===== src/rtl/perc_sweep_gen.sv =====
// perc_sweep_gen: multi-channel percussion voice with falling-pitch sweep and stepped envelope.
// Define PERC_NOISE_EN to add LFSR pitch jitter (0..127) on snare and hi-hat channels.
module perc_sweep_gen #(
   parameter int unsigned NCH         = 4,
   parameter int unsigned FREQ_W      = 32,
   parameter int unsigned SILENCE     = 100000000,
   parameter int unsigned ENV_DIV     = 4,
   parameter int unsigned KICK_START  = 150,
   parameter int unsigned KICK_FLOOR  = 20,
   parameter int unsigned KICK_STEP   = 10,
   parameter int unsigned SNARE_START = 250,
   parameter int unsigned SNARE_FLOOR = 150,
   parameter int unsigned SNARE_STEP  = 10,
   parameter int unsigned HAT_START   = 6000,
   parameter int unsigned HAT_FLOOR   = 4000,
   parameter int unsigned HAT_STEP    = 250
) (
   input  logic                  clkDiv22,
   input  logic                  rst,
   input  logic [2*NCH-1:0]      beat_code,
   input  logic [NCH-1:0]        retrig,
   output logic [FREQ_W*NCH-1:0] freq,
   output logic [3*NCH-1:0]      env,
   output logic [NCH-1:0]        active
);

   localparam int unsigned       DIV_W    = (ENV_DIV > 1) ? $clog2(ENV_DIV) : 1;
   localparam logic [FREQ_W-1:0] SIL      = FREQ_W'(SILENCE);
   localparam logic [DIV_W-1:0]  DIV_LAST = DIV_W'(ENV_DIV - 1);

   logic [6:0] jitter;

`ifdef PERC_NOISE_EN
   logic [15:0] lfsr_q;

   // Fibonacci LFSR, taps 16/14/13/11, shared by all channels.
   always_ff @(posedge clkDiv22 or posedge rst) begin
      if (rst) lfsr_q <= 16'hACE1;
      else     lfsr_q <= {lfsr_q[14:0], lfsr_q[15] ^ lfsr_q[13] ^ lfsr_q[12] ^ lfsr_q[10]};
   end

   assign jitter = lfsr_q[6:0];
`else
   assign jitter = '0;
`endif

   for (genvar i = 0; i < NCH; i++) begin : g_ch
      logic [1:0]        code;
      logic              load;
      logic [1:0]        prev_code_q, prev_code_d;
      logic [1:0]        kind_q, kind_d;
      logic [FREQ_W-1:0] f_q, f_d;
      logic [2:0]        env_q, env_d;
      logic [DIV_W-1:0]  div_q, div_d;
      logic              active_q, active_d;
      logic [FREQ_W-1:0] start_f, floor_f, step_f, jit_f;

      assign code = beat_code[2*i +: 2];
      assign load = (code != prev_code_q) || retrig[i];

      always_comb begin
         unique case (code)
            2'd1:    start_f = FREQ_W'(KICK_START);
            2'd2:    start_f = FREQ_W'(SNARE_START);
            2'd3:    start_f = FREQ_W'(HAT_START);
            default: start_f = SIL;
         endcase
      end

      always_comb begin
         unique case (kind_q)
            2'd1:    begin floor_f = FREQ_W'(KICK_FLOOR);  step_f = FREQ_W'(KICK_STEP);  end
            2'd2:    begin floor_f = FREQ_W'(SNARE_FLOOR); step_f = FREQ_W'(SNARE_STEP); end
            2'd3:    begin floor_f = FREQ_W'(HAT_FLOOR);   step_f = FREQ_W'(HAT_STEP);   end
            default: begin floor_f = '0;                   step_f = '0;                  end
         endcase
      end

      always_comb begin
         // NOTE: every target gets its hold value first, so no branch can infer a latch.
         prev_code_d = prev_code_q;
         kind_d      = kind_q;
         f_d         = f_q;
         env_d       = env_q;
         div_d       = div_q;
         active_d    = active_q;
         if (load) begin
            prev_code_d = code;
            kind_d      = code;
            div_d       = '0;
            if (code != 2'd0) begin
               f_d      = start_f;
               env_d    = 3'd7;
               active_d = 1'b1;
            end else begin
               f_d      = SIL;
               env_d    = '0;
               active_d = 1'b0;
            end
         end else if (active_q) begin
            // Saturating sweep: compare the headroom, never subtract past the floor.
            if (f_q > floor_f && (f_q - floor_f) > step_f) f_d = f_q - step_f;
            else                                           f_d = floor_f;
            if (div_q == DIV_LAST) begin
               div_d = '0;
               env_d = env_q - 3'd1;
               if (env_q == 3'd1) begin
                  active_d = 1'b0;
                  f_d      = SIL;
               end
            end else begin
               div_d = div_q + 1'b1;
            end
         end
      end

      // NOTE: state registers use non-blocking assignments so every channel samples pre-edge values.
      always_ff @(posedge clkDiv22 or posedge rst) begin
         if (rst) begin
            prev_code_q <= '0;
            kind_q      <= '0;
            f_q         <= SIL;
            env_q       <= '0;
            div_q       <= '0;
            active_q    <= 1'b0;
         end else begin
            prev_code_q <= prev_code_d;
            kind_q      <= kind_d;
            f_q         <= f_d;
            env_q       <= env_d;
            div_q       <= div_d;
            active_q    <= active_d;
         end
      end

      assign jit_f = (kind_q == 2'd2 || kind_q == 2'd3) ? f_q + FREQ_W'(jitter) : f_q;
      assign freq[FREQ_W*i +: FREQ_W] = active_q ? jit_f : SIL;
      assign env[3*i +: 3]            = active_q ? env_q : 3'd0;
      assign active[i]                = active_q;
   end

endmodule


===== config.mk =====
export PLATFORM = ihp-sg13g2
export DESIGN_NAME = perc_sweep_gen
export DESIGN_NICKNAME = d
export VERILOG_FILES = /design/src/rtl/perc_sweep_gen.sv
export SDC_FILE = /design/constraint.sdc
export NUM_CORES = 1
export LEC_CHECK = 0
export BUFFER_PORTS_ARGS = -buffer_cell sg13g2_buf_2
export CORE_MARGIN = 20
export CORE_UTILIZATION = 57
export CTS_CLUSTER_DIAMETER = 50
export DETAILED_ROUTE_END_ITERATION = 10
export PLACE_DENSITY = 0.78
export SYNTH_ARGS = -nofsm -noshare
export SYNTH_HDL_FRONTEND = slang
export SYNTH_SLANG_ARGS = --single-unit

===== constraint.sdc =====
create_clock -name clkDiv22 -period 4.4 [get_ports clkDiv22]
set_input_delay 0.88 -clock clkDiv22 [delete_from_list [all_inputs] [get_ports clkDiv22]]
set_output_delay 0.88 -clock clkDiv22 [all_outputs]
set_load 0.03 [all_outputs]

Yosys cells after proc, flatten, opt, wreduce, memory -nomap -nowiden
Index checks and enable logic that the tools add are counted.
Storage, ports and cells
  register bits after elaboration: 160
  output and inout port bits: 144
Operators by class
  add/sub/neg operators: 16
  $lt $le $gt $ge: 8
  equality and inequality tests: 36
  mux-type cells: 92
  reductions and logical operators: 28
Operators with widths (number)
  $mux 32: 28
  $pmux 27 s3: 4
  $gt 32x32->1: 8
  $sub 32x32->32: 8
  $pmux 12 s3: 4
  $pmux 8 s2: 4
  $mux 3: 20
  $eq 2x2->1 const B: 20
  $mux 2: 12
  $reduce_bool 2->1: 12
  $mux 1: 20
  $eq 2x1->1 const B: 8
  $eq 3x1->1 const B: 4
  $sub 3x1->3 const B: 4
  $add 2x1->2 const B: 4
  $ne 2x2->1: 4
  $reduce_and 2->1: 4
  $reduce_or 2->1: 4
  $logic_and 1x1->1: 4
  $logic_or 1x1->1: 4

Depth between registers and ports, before layout
Gate-level depths: netlist of run 1.
  word-level depth: 10
  gate-level depth with buffers: 18
  depth with buffers taken out: 11

Worst setup path after synthesis of run 1
No wires, ideal clock.
  path type: input-to-reg
  start point: input beat_code[5]
  end point: register g_ch[2].f_q[17]
  library setup time: 0.117 ns
  arrival: 2.175 ns
  data required time: 4.283 ns
  slack: 2.108 ns
  cell stages on the path: 14
  cells stage by stage: buf_1 -> xor2_1 -> nor3_1 -> inv_2 -> a21oi_1 -> buf_2 -> inv_1 -> nor2_1 -> buf_4 -> and2_1 -> buf_8 -> buf_8 -> a21o_1 -> a21o_1
Between the ends
  cells in the longest elaborated chain, start to end: 3
RTL lines
  from (decl): RTL line 20  | input logic [2*NCH-1:0] beat_code,
  $reduce_bool 2->1 / $ne 2x2->1 (equally long branches): RTL line 91, 59
  $mux 32 / $logic_or 1x1->1 (equally long branches): RTL line 91, 59
  $mux 32 / $reduce_bool 2->1 (equally long branches)
  to (signal assigned): RTL line 122  | f_q <= SIL;
  to (signal assigned): RTL line 129  | f_q <= f_d;
  to (decl): RTL line 52  | logic [FREQ_W-1:0] f_q, f_d;
Several ways; a longest one is shown, not always the timed one.
A chain may end at the register's enable or synchronous reset.

Final worst setup path of run 1
  start point: register g_ch[0].kind_q[1]
  end point: register g_ch[0].f_q[1]
Between the ends
  cells in the longest elaborated chain, start to end: 10
RTL lines
  from (decl): RTL line 51  | logic [1:0] kind_q, kind_d;
  from (signal assigned): RTL line 128  | kind_q <= kind_d;
  $eq 2x2->1 / $eq 2x1->1 (equally long branches): RTL line 71  | unique case (kind_q)
  $pmux 12 s3 / $reduce_or 2->1 (equally long branches)
  $sub 32x32->32 / $pmux 8 s2 (equally long branches): RTL line 102, 71
  $gt 32x32->1: RTL line 102  | if (f_q > floor_f && (f_q - floor_f) > step_f) f_d = f_q - step_f;
  $logic_and 1x1->1: RTL line 102
  $mux 32: RTL line 102
  $mux 32: RTL line 107  | if (env_q == 3'd1) begin
  $mux 32: RTL line 104  | if (div_q == DIV_LAST) begin
  $mux 32: RTL line 100  | end else if (active_q) begin
  $mux 32: RTL line 87  | if (load) begin
  to (signal assigned): RTL line 122
  to (signal assigned): RTL line 129
  to (decl): RTL line 52
Several ways; a longest one is shown, not always the timed one. The select of a mux whose other input is x is not followed.

==> flow_metrics.py, run 1 <==
metrics = {
    "logic_synthesis": {
        "synth_top_area_cell": "dfrbpq_1",
        "synth_cells": 2165,
        "ys_types": 38,
        "synthTopCellsByArea": "dfrbpq_1 29%, o21ai_1 7.6%, nand2_1 5.5%, a21oi_1 5.4%, nor2_1 4.8%",
        "ys_seq_area_share_pct": 28.95,
        "syn_nets": 2179,
        "netlist.area_leader.share_pct": 28.95,
        "ys_warn_count": 1,
        "ys_ff_latch": 160,
        "avgSynthCellArea_um2": 12.51,
        "netlist_area_um2": 27080,
    },
    "global_route": {
        "grt_pass1_wl_um": 95800,
        "grt_overflow_total": 0,
        "metal4_usage_pct": 0.3800,
        "use_metal3_pct": 18.40,
        "antenna_found_initial": 0,
        "grt_max_degree": 17,
        "grt_busiest_layer": "Metal2",
        "grt_pass1_vias": 14754,
        "use_metal2_pct": 29.67,
        "grt_usage_pct": 11.81,
    },
    "setup_path": {
        "cp_num_buf_inv": 5,
        "regToRegEndpoint": "g_ch[0].f_q[1]",
        "crit_type": "flop to flop",
        "path_cells": "buf_1 > buf_1 > buf_1 > nand3b_1 > a21o_1 > a221oi_1 > nor4_1 > o21ai_1 > nand3_1 > o21ai_1 > a21o_1 > buf_1 > buf_1 > mux2_1 > o21ai_1 > nor2b_1",
        "worstPathRequired_ns": 4.65,
        "crit_path_top_delay_cell": "a221oi_1",
        "critical_path.most_common_cell": "buf_1",
        "crit_cells": 16,
        "path_max_fanout": 8,
        "cp.arrival_ns": 3.23,
        "cpLargestDelayFamily": "compound AO/OA/AOI/OAI gates",
        "slowest_delay_ns": 0.26,
        "critPathCaptureType": "flop",
        "start_kind": "flop",
        "ff2ff_setup_slack_ns": 1.42,
        "rr_worst_depth": 16,
        "reg2reg_from": "g_ch[0].kind_q[1]",
    },
    "min_path": {
        "hp-class": "flop to flop",
        "worstHoldStart": "g_ch[1].f_q[0]",
        "hold_end": "g_ch[1].f_q[0]",
        "hold_depth": 2,
    },
    "sta": {
        "rsz0062_at_grt": "false",
        "drv_fanout": 1,
        "hold_viol": 0,
        "maxSlewHeadroom_pct": 73.15,
        "final.setup.tns_ns": 0,
        "fin_crit_sh_pct": 67.73,
        "setup_viol": 0,
        "fmax_mhz": 335.6,
        "finalMaxSlewViolations": 0,
        "worst_pin_slew_ns": 0.6732,
        "fin_skew_ns": 0.01079,
        "min_period_ns": 2.980,
    },
    "floorplan": {
        "tapCellCount": 0,
        "die_w_um": 258.0,
        "io_pins": 158,
        "dieArea_um2": 66540,
        "fp.dieH_um": 258.0,
        "core-area_um2": 46030,
        "initial_core_util_pct": 58.83,
        "rows": 56,
    },
    "status": {
        "status": "complete, but fails checks",
        "violations": "fanout limit",
    },
    "clock_network": {
        "clockBufferDepth": 3,
        "cts_sinks": 160,
        "cts_resized": 0,
        "cts-root-buf": "buf_8",
        "cts.clk_slew.worst_paths_ns": 0.03,
        "htree_levels": 5,
        "clk_latency_ns": 0.38,
        "postCtsSetupRepairBufs": 0,
        "holdBufCountCts": 0,
        "numCtsBuffers": 49,
        "cts_tree": "built",
    },
    "place": {
        "hpwl_um": 47270,
        "port_buffers": 157,
        "gp_congestion": 0.5403,
        "placed_area_um2": 26460,
    },
    "layout": {
        "final_area_um2": 27960,
        "final_nets": 2245,
        "final_cell_mix": "227 x o21ai_1, 204 x nand2_1, 184 x buf_1, 179 x nor2_1, 162 x a21oi_1",
        "diodes": 0,
        "syn_to_final_growth_pct": 3.277,
        "drive_gt1_share_pct": 10.99,
        "final_common_cell": "o21ai_1",
    },
    "detailed_routing": {
        "vias_per_cell": 6.998,
        "wl_per_cell_um": 27.12,
        "dr_total_vias": 15599,
        "drc": 0,
        "finalWirelength_um": 60440,
        "drtAntennaViolNets": 0,
        "drt_iter0_drc": 1280,
        "first_pass_iters": 5,
    },
    "pwr": {
        "power_frac_comb_pct": 22.6,
        "switching_share_pct": 27.28,
        "p_int_uw": 3546,
        "power.leakage_uw": 1.282,
        "p_sw_uw": 1330,
        "ir_worst_vdd_mv": 2.267,
        "p_per_area_nw_per_um2": 174.4,
        "p_seq_share_pct": 45.0,
        "clkPwrFrac_pct": 32.4,
    },
    "flow_run": {
        "drv_cap": 0,
    },
}
==> metal layers <==
layer	vias to the layer above	routed length (um)
Metal1	7548	-
Metal2	7248	29450
Metal3	788	26630
Metal4	15	4287
Metal5	-	75
==> registers in the layout, summed over array words and instances, names as in the netlist <==
register and count:
g_ch.div_q 8, g_ch.env_q 12, g_ch.kind_q 8, g_ch.active_q 4, g_ch.f_q 128
==> cells in the mapped netlist (all sizes together) <==
| cell | count |
|---|---|
| and2 | 114 |
| xnor2 | 43 |
| o21ai | 227 |
| nand4 | 45 |
| or3 | 15 |
| nand3b | 23 |
| buf | 326 |
| and4 | 12 |
| nor4 | 38 |
| inv | 99 |
| a21oi | 167 |
| nor2b | 32 |
| a21o | 50 |
| a22oi | 63 |
| a221oi | 34 |
| nor2 | 188 |
| mux2 | 22 |
| nand3 | 82 |
| nor3 | 75 |
| dfrbpq | 160 |
| xor2 | 17 |
| nand2 | 206 |
| or4 | 6 |
| and3 | 20 |
| nand2b | 65 |
| or2 | 36 |
==> metrics by stage <==
stage / total power (uW) / hold WS [ns] / instances / utilization [%] / worst slack, ns
final: 4878 / 0.3062 / 2229 / 60.75 / 1.420
after global routing: 5075 / 0.3286 / 2229 / 60.75 / 1.220
after CTS: 4873 / 0.3091 / 2229 / 60.75 / 1.476
after detailed placement: 3291 / 0.2918 / 2180 / 57.49 / 1.378
after global placement: 3266 / 0.2909 / 2180 / 57.49 / 1.534
after floorplan: 3094 / 0.2648 / 2165 / - / 0.5891
==> cells by family (layout without fill, tap and decap cells) <==
| family | Yosys count | count (layout) | share of synthesized area, % |
|---|---|---|---|
| buffers and inverters | 425 | 489 | 14.48 |
| muxes | 22 | 22 | 1.474 |
| xor gates and xnor gates | 60 | 60 | 3.217 |
| DFF | 160 | 160 | 28.95 |
| AOI/OAI and AO/OA | 541 | 541 | 20.00 |
| and+or+nand+nor | 957 | 957 | 31.88 |
==> power groups by stage <==
stage,combinational [uW],sequential [uW],clock [uW]
final,1100,2190,1580
after global routing,1200,2210,1660
after CTS,1090,2190,1590
after detailed placement,1090,2210,0
after global placement,1060,2200,0
after floorplan,959,2140,0
==> worst max path at each step <==
stage | from | to | slack, ns
2_1_floorplan | rst | g_ch[0].active_q | 0.59
6_report | g_ch[0].kind_q[1] | g_ch[0].f_q[1] | 1.42
3_5_place_dp | beat_code[5] | g_ch[2].f_q[19] | 1.38
4_1_cts | g_ch[0].kind_q[1] | g_ch[0].f_q[1] | 1.48
3_3_place_gp | beat_code[5] | g_ch[2].f_q[19] | 1.53
5_1_grt | g_ch[0].kind_q[1] | g_ch[0].f_q[1] | 1.22
==> worst reg2reg max path: stages (launching register included) <==
cell and delay, ns:
dfrbpq_1 0.24, buf_1 0.15, buf_1 0.18, buf_1 0.18, nand3b_1 0.11, a21o_1 0.13
a221oi_1 0.26, nor4_1 0.11, o21ai_1 0.21, nand3_1 0.13, o21ai_1 0.11, a21o_1 0.22
buf_1 0.21, buf_1 0.21, mux2_1 0.21, o21ai_1 0.09, nor2b_1 0.11
==> cell type report <==
type	instances	area [um2]
fillers	2512	18060
multi-input cells	1580	15320
flip-flops and latches	160	7838
repair buffers	341	2760
clock buffers	49	1504
inverters	99	544.3
Power figures use the tool's default switching activity.
==> run 2, diff against run 1 <==
--- a/config.mk
+++ b/config.mk
@@ -5,6 +5,7 @@
 export SDC_FILE = /design/constraint.sdc
 export NUM_CORES = 1
 export LEC_CHECK = 0
+export ABC_AREA = 1
 export BUFFER_PORTS_ARGS = -buffer_cell sg13g2_buf_2
 export CORE_MARGIN = 20
 export CORE_UTILIZATION = 57
==> constraint.sdc (replaced) <==
create_clock -name clkDiv22 -period 2.8 [get_ports clkDiv22]
set_input_delay 0.56 -clock clkDiv22 [delete_from_list [all_inputs] [get_ports clkDiv22]]
set_output_delay 0.56 -clock clkDiv22 [all_outputs]
set_load 0.03 [all_outputs]
==> flow_metrics.py, run 2 <==
metrics = {
    "status": {
        "status": "complete, but fails checks",
        "violations": "fanout limit",
    },
    "global_route": {
        "grt_max_degree": 17,
        "grt_usage_pct": 11.04,
        "antenna_found_initial": 0,
        "use_metal3_pct": 16.83,
        "use_metal2_pct": 28.39,
        "grt_overflow_total": 0,
        "grt_pass1_vias": 13478,
        "grt_busiest_layer": "Metal2",
        "grt_pass1_wl_um": 84510,
        "metal4_usage_pct": 0.1958,
    },
    "logic_synthesis": {
        "synth_most_common_cell": "nand2_1",
        "ys_ff_latch": 160,
        "synthTopCellsByArea": "dfrbpq_1 31%, nand2_1 14%, inv_1 6.9%, o21ai_1 6.3%, nor2_1 6.1%",
        "synthFlopType": "dfrbpq_1",
        "synth_common_cells": "500 x nand2_1, 319 x inv_1, 213 x nor2_1, 175 x o21ai_1, 162 x a21oi_1",
        "synth_cells": 2223,
        "ys_seq_area_share_pct": 31.08,
        "netlist_area_um2": 25220,
        "ys_types": 34,
        "synth_top_area_cell": "dfrbpq_1",
        "syn_nets": 2237,
        "ys_warn_count": 1,
        "netlist.area_leader.share_pct": 31.08,
        "avgSynthCellArea_um2": 11.35,
    },
    "layout": {
        "final_cell_mix": "500 x nand2_1, 318 x inv_1, 213 x nor2_1, 175 x o21ai_1, 162 x a21oi_1",
        "fin_cells": 2353,
        "drive_gt1_share_pct": 14.96,
        "reg.largest.list": "g_ch.f_q: 128 flops, g_ch.env_q: 12 flops",
        "final_common_cell": "nand2_1",
        "syn_to_final_growth_pct": 7.186,
        "final_util_pct": 63.15,
        "largest_register_ffs": 128,
        "regMostFlops": "g_ch.f_q",
        "diodes": 0,
        "final_area_um2": 27040,
        "final_nets": 2369,
    },
    "flow_run": {
        "drv_cap": 0,
    },
    "clock_network": {
        "cts_sinks": 160,
        "cts.clk_slew.worst_paths_ns": 0.03,
        "cts_resized": 0,
        "numCtsBuffers": 49,
        "cts_tree": "built",
        "clockBufferDepth": 3,
        "cts-root-buf": "buf_8",
        "htree_levels": 5,
        "holdBufCountCts": 0,
        "postCtsSetupRepairBufs": 0,
        "clk_latency_ns": 0.37,
    },
    "pwr": {
        "power.leakage_uw": 1.117,
        "p_seq_share_pct": 45.1,
        "p_int_uw": 5607,
        "p_per_area_nw_per_um2": 285.7,
        "p_sw_uw": 2117,
        "switching_share_pct": 27.40,
        "clkPwrFrac_pct": 32.1,
        "power.total_uw": 7725,
        "power_frac_comb_pct": 22.8,
        "ir_worst_vdd_mv": 8.647,
    },
    "floorplan": {
        "initial_core_util_pct": 58.91,
        "core-area_um2": 42820,
        "tapCellCount": 0,
        "io_pins": 158,
        "die_w_um": 250.4,
        "dieArea_um2": 62680,
        "rows": 54,
        "fp.dieH_um": 250.4,
    },
    "sta": {
        "fin_skew_ns": 0.005310,
        "fmax_mhz": 411.6,
        "maxSlewHeadroom_pct": 84.41,
        "final.setup.tns_ns": 0,
        "finalMaxSlewViolations": 0,
        "drv_fanout": 1,
        "rsz0062_at_grt": "false",
        "fin_crit_sh_pct": 86.76,
        "hold_viol": 0,
        "setup_viol": 0,
        "min_period_ns": 2.429,
        "worst_pin_slew_ns": 0.3910,
    },
    "setup_path": {
        "crit_type": "flop to flop",
        "cp_num_buf_inv": 4,
        "path_max_fanout": 8,
        "cpLargestDelayFamily": "simple AND/OR/NAND/NOR gates",
        "critPathCaptureType": "flop",
        "slowest_delay_ns": 0.31,
        "worstPathRequired_ns": 3.04,
        "path_cells": "nand2_2 > buf_1 > buf_1 > xnor2_1 > and2_1 > nand3_1 > nand2_2 > nand2_1 > nand2_1 > nor2b_1 > nand3_1 > nand2_2 > buf_1 > nor2_2 > inv_4 > o21ai_1",
        "reg2reg_from": "g_ch[0].kind_q[0]",
        "ff2ff_setup_slack_ns": 0.37,
        "cp.arrival_ns": 2.67,
        "start_kind": "flop",
        "crit_path_top_delay_cell": "dfrbpq_1",
        "regToRegEndpoint": "g_ch[0].f_q[3]",
        "rr_worst_depth": 16,
    },
    "place": {
        "placed_area_um2": 25530,
        "hpwl_um": 42620,
        "gp_congestion": 0.5216,
        "port_buffers": 157,
        "place_inst": 2304,
    },
    "detailed_routing": {
        "finalWirelength_um": 53180,
        "drt_iter0_drc": 907,
        "vias_per_cell": 6.018,
        "drc": 0,
        "dr_total_vias": 14161,
        "first_pass_iters": 5,
        "wl_per_cell_um": 22.60,
        "drtAntennaViolNets": 0,
    },
    "min_path": {
        "hold_end": "g_ch[0].f_q[0]",
        "hp-class": "flop to flop",
        "worstHoldStart": "g_ch[0].f_q[0]",
        "hold_depth": 2,
    },
}
-- run 2: cell types whose count changed in the layout (fill, tap and decap cells not counted), sizes merged, moves of 37 or more --
cell / before / now
inv: 99 / 344
o21ai: 227 / 175
buf: 390 / 311
a21o: 50 / 7
nor2: 188 / 245
nand2b: 65 / 28
nand2: 206 / 563
and2: 114 / 14
-- run 2: how the worst max path moves through the flow --
stage                            from  slack (ns)               end  cells after the start
floorplan                         rst        0.64  g_ch[0].active_q                      1
global placement    g_ch[1].kind_q[1]        0.53    g_ch[1].f_q[2]                     19
detailed placement  g_ch[0].kind_q[0]        0.43    g_ch[0].f_q[6]                     16
CTS                 g_ch[1].kind_q[1]        0.39    g_ch[1].f_q[2]                     22
global route        g_ch[1].kind_q[1]        0.17    g_ch[1].f_q[2]                     22
finish              g_ch[0].kind_q[0]        0.37    g_ch[0].f_q[3]                     16
-- run 2: tightest hold or removal path: stages, from the launching register on --
cell and delay [ns]:
dfrbpq_1 0.17, inv_1 0.04, a21oi_1 0.03
-- run 2: area by class of cell --
type                    count  area (um2)
inverters                 344        1967
repair buffers            262        2188
clock buffers              49        1504
fillers                  2424       15780
flip-flops and latches    160        7838
multi-input cells        1538       13540
-- run 2: cell families after synthesis --
| group | after synthesis | synth area share, % |
|---|---|---|
| xor+xnor | 73 | 4.201 |
| buf+inv | 525 | 15.25 |
| flops | 160 | 31.08 |
| simple gates | 1086 | 35.42 |
| compound gates | 379 | 14.05 |
-- run 2: through the flow --
step	worst slack (ns)	hold slack, ns
after CTS	0.3924	0.2743
final	0.3707	0.2783
after floorplan	0.6444	0.2551
after global placement	0.5291	0.2718
after detailed placement	0.4259	0.2725
after global routing	0.1670	0.2708
-- run 2: power by group through the flow --
stage	combinational, uW	sequential (uW)	clock (uW)
after detailed placement	1750	3500	0
after global routing	1950	3510	2600
after CTS	1760	3480	2490
final	1760	3480	2480
after floorplan	1480	3370	0
after global placement	1710	3500	0
-- run 2: routing by layer --
metal	wire length, um	vias up
Metal2	28250	6440
Metal4	2107	11
Metal3	22790	428
Metal1	-	7282
Metal5	32	-
==> run 3, diff against run 2 <==
==> constraint.sdc (replaced) <==
create_clock -name clkDiv22 -period 3.2 [get_ports clkDiv22]
set_input_delay 0.64 -clock clkDiv22 [delete_from_list [all_inputs] [get_ports clkDiv22]]
set_output_delay 0.64 -clock clkDiv22 [all_outputs]
set_load 0.03 [all_outputs]
==> flow_metrics.py, run 3 (synthesis results as in run 2) <==
metrics = {
    "status": {
        "status": "complete, but fails checks",
        "violations": "fanout limit",
    },
    "sta": {
        "hold_viol": 0,
        "final.setup.tns_ns": 0,
        "worst_pin_slew_ns": 0.3617,
        "rsz0062_at_grt": "false",
        "setup_viol": 0,
        "min_period_ns": 2.552,
        "fin_skew_ns": 0.01466,
        "finalWorstSetupSlack_ns": 0.6482,
        "fin_crit_sh_pct": 79.74,
        "fmax_mhz": 391.9,
        "drv_fanout": 1,
        "maxSlewHeadroom_pct": 85.57,
        "finalMaxSlewViolations": 0,
    },
    "floorplan": {
        "dieArea_um2": 62680,
        "rows": 54,
        "die_w_um": 250.4,
        "initial_core_util_pct": 58.91,
        "tapCellCount": 0,
        "fp.dieH_um": 250.4,
        "core-area_um2": 42820,
        "io_pins": 158,
    },
    "clock_network": {
        "htree_levels": 5,
        "cts-root-buf": "buf_8",
        "clk_latency_ns": 0.38,
        "postCtsSetupRepairBufs": 0,
        "cts_tree": "built",
        "clockBufferDepth": 3,
        "cts.clk_slew.worst_paths_ns": 0.03,
        "cts_sinks": 160,
        "numCtsBuffers": 49,
        "holdBufCountCts": 0,
        "cts_resized": 0,
    },
    "detailed_routing": {
        "first_pass_iters": 5,
        "drc": 0,
        "metal2_length_um": 27940,
        "drt_iter0_drc": 991,
        "finalWirelength_um": 52750,
        "dr_wl_metal4_um": 2298,
        "wl_per_cell_um": 22.48,
        "drtAntennaViolNets": 0,
        "wl_metal3_um": 22460,
        "vias_per_cell": 6.008,
        "dr_total_vias": 14095,
    },
    "layout": {
        "reg.largest.list": "g_ch.f_q: 128 flops, g_ch.env_q: 12 flops",
        "final_common_cell": "nand2_1",
        "fin_cells": 2346,
        "drive_gt1_share_pct": 15.00,
        "syn_to_final_growth_pct": 6.985,
        "final_area_um2": 26990,
        "regMostFlops": "g_ch.f_q",
        "diodes": 0,
        "largest_register_ffs": 128,
        "final_nets": 2362,
        "final_cell_mix": "500 x nand2_1, 318 x inv_1, 213 x nor2_1, 175 x o21ai_1, 162 x a21oi_1",
        "final_util_pct": 63.03,
    },
    "pwr": {
        "power.leakage_uw": 1.130,
        "p_per_area_nw_per_um2": 250.0,
        "ir_worst_vdd_mv": 13.17,
    },
    "setup_path": {
        "rr_worst_depth": 17,
        "start_kind": "flop",
        "reg2reg_from": "g_ch[1].kind_q[1]",
        "worstPathRequired_ns": 3.44,
        "cp.arrival_ns": 2.79,
        "ff2ff_setup_slack_ns": 0.65,
        "path_max_fanout": 8,
        "critPathCaptureType": "flop",
        "regToRegEndpoint": "g_ch[1].f_q[4]",
        "crit_type": "flop to flop",
    },
    "min_path": {
        "worstHoldStart": "g_ch[1].div_q[1]",
        "hold_end": "g_ch[1].div_q[1]",
        "hp-class": "flop to flop",
        "hold_depth": 2,
    },
    "global_route": {
        "grt_pass1_vias": 13623,
        "grt_usage_pct": 11.06,
        "grt_overflow_total": 0,
        "antenna_found_initial": 0,
        "grt_max_degree": 17,
        "grt_pass1_wl_um": 85350,
    },
    "place": {
        "placed_area_um2": 25480,
        "place_worst_setup_slack_ns": 0.7108,
        "hpwl_um": 42110,
        "place_inst": 2297,
        "port_buffers": 157,
        "gp_congestion": 0.5204,
    },
    "flow_run": {
        "drv_cap": 0,
    },
}
==> run 3: critical path, cell delays in order, from the launching register on <==
cell and delay [ns]:
dfrbpq_1 0.23, nand2_2 0.07, buf_1 0.17, buf_1 0.22
xor2_1 0.21, nand2_1 0.11, nor3_1 0.21, a21oi_1 0.13
nor3_2 0.08, nand2_1 0.07, nor2_2 0.06, nand3_1 0.21
nand2_2 0.13, buf_1 0.23, inv_2 0.10, nand2_1 0.05
nand2_1 0.07, a21oi_1 0.08
==> run 3: layout make-up <==
| class | count | area [um2] |
|---|---|---|
| repair buffers | 255 | 2137 |
| fillers | 2364 | 15830 |
| clock buffers | 49 | 1504 |
| flip-flops and latches | 160 | 7838 |
| multi-input cells | 1538 | 13540 |
| inverters | 344 | 1967 |
==> run 3: worst max path at each step <==
stage | from | endpoint | slack (ns)
2_1_floorplan | rst | g_ch[0].active_q | 0.96
3_3_place_gp | g_ch[1].kind_q[1] | g_ch[1].f_q[2] | 0.84
3_5_place_dp | g_ch[1].kind_q[1] | g_ch[1].f_q[4] | 0.71
4_1_cts | g_ch[1].kind_q[1] | g_ch[1].f_q[4] | 0.68
5_1_grt | g_ch[0].kind_q[0] | g_ch[0].f_q[16] | 0.45
6_report | g_ch[1].kind_q[1] | g_ch[1].f_q[4] | 0.65
==> run 3: per-layer routing <==
metal   track usage (%)  vias to the layer above  part of all wire [%]
Metal3            16.73                      501                    43
Metal1                -                     7266                     -
Metal2            28.69                     6317                    53
Metal4           0.1049                       11                   4.4
Metal5                0                        -                  0.10
==> run 3: power breakdown <==
part	total (uW)	switching (uW)	internal, uW
combinational	1540	996	543
clock	2160	679	1480
sequential	3040	163	2880
==> run 3: metrics by stage <==
stage / hold WS [ns] / power, uW
finish: 0.2766 / 6746
global route: 0.2990 / 7045
CTS: 0.2807 / 6750
detailed placement: 0.2752 / 4586
global placement: 0.2708 / 4551
floorplan: 0.2551 / 4246
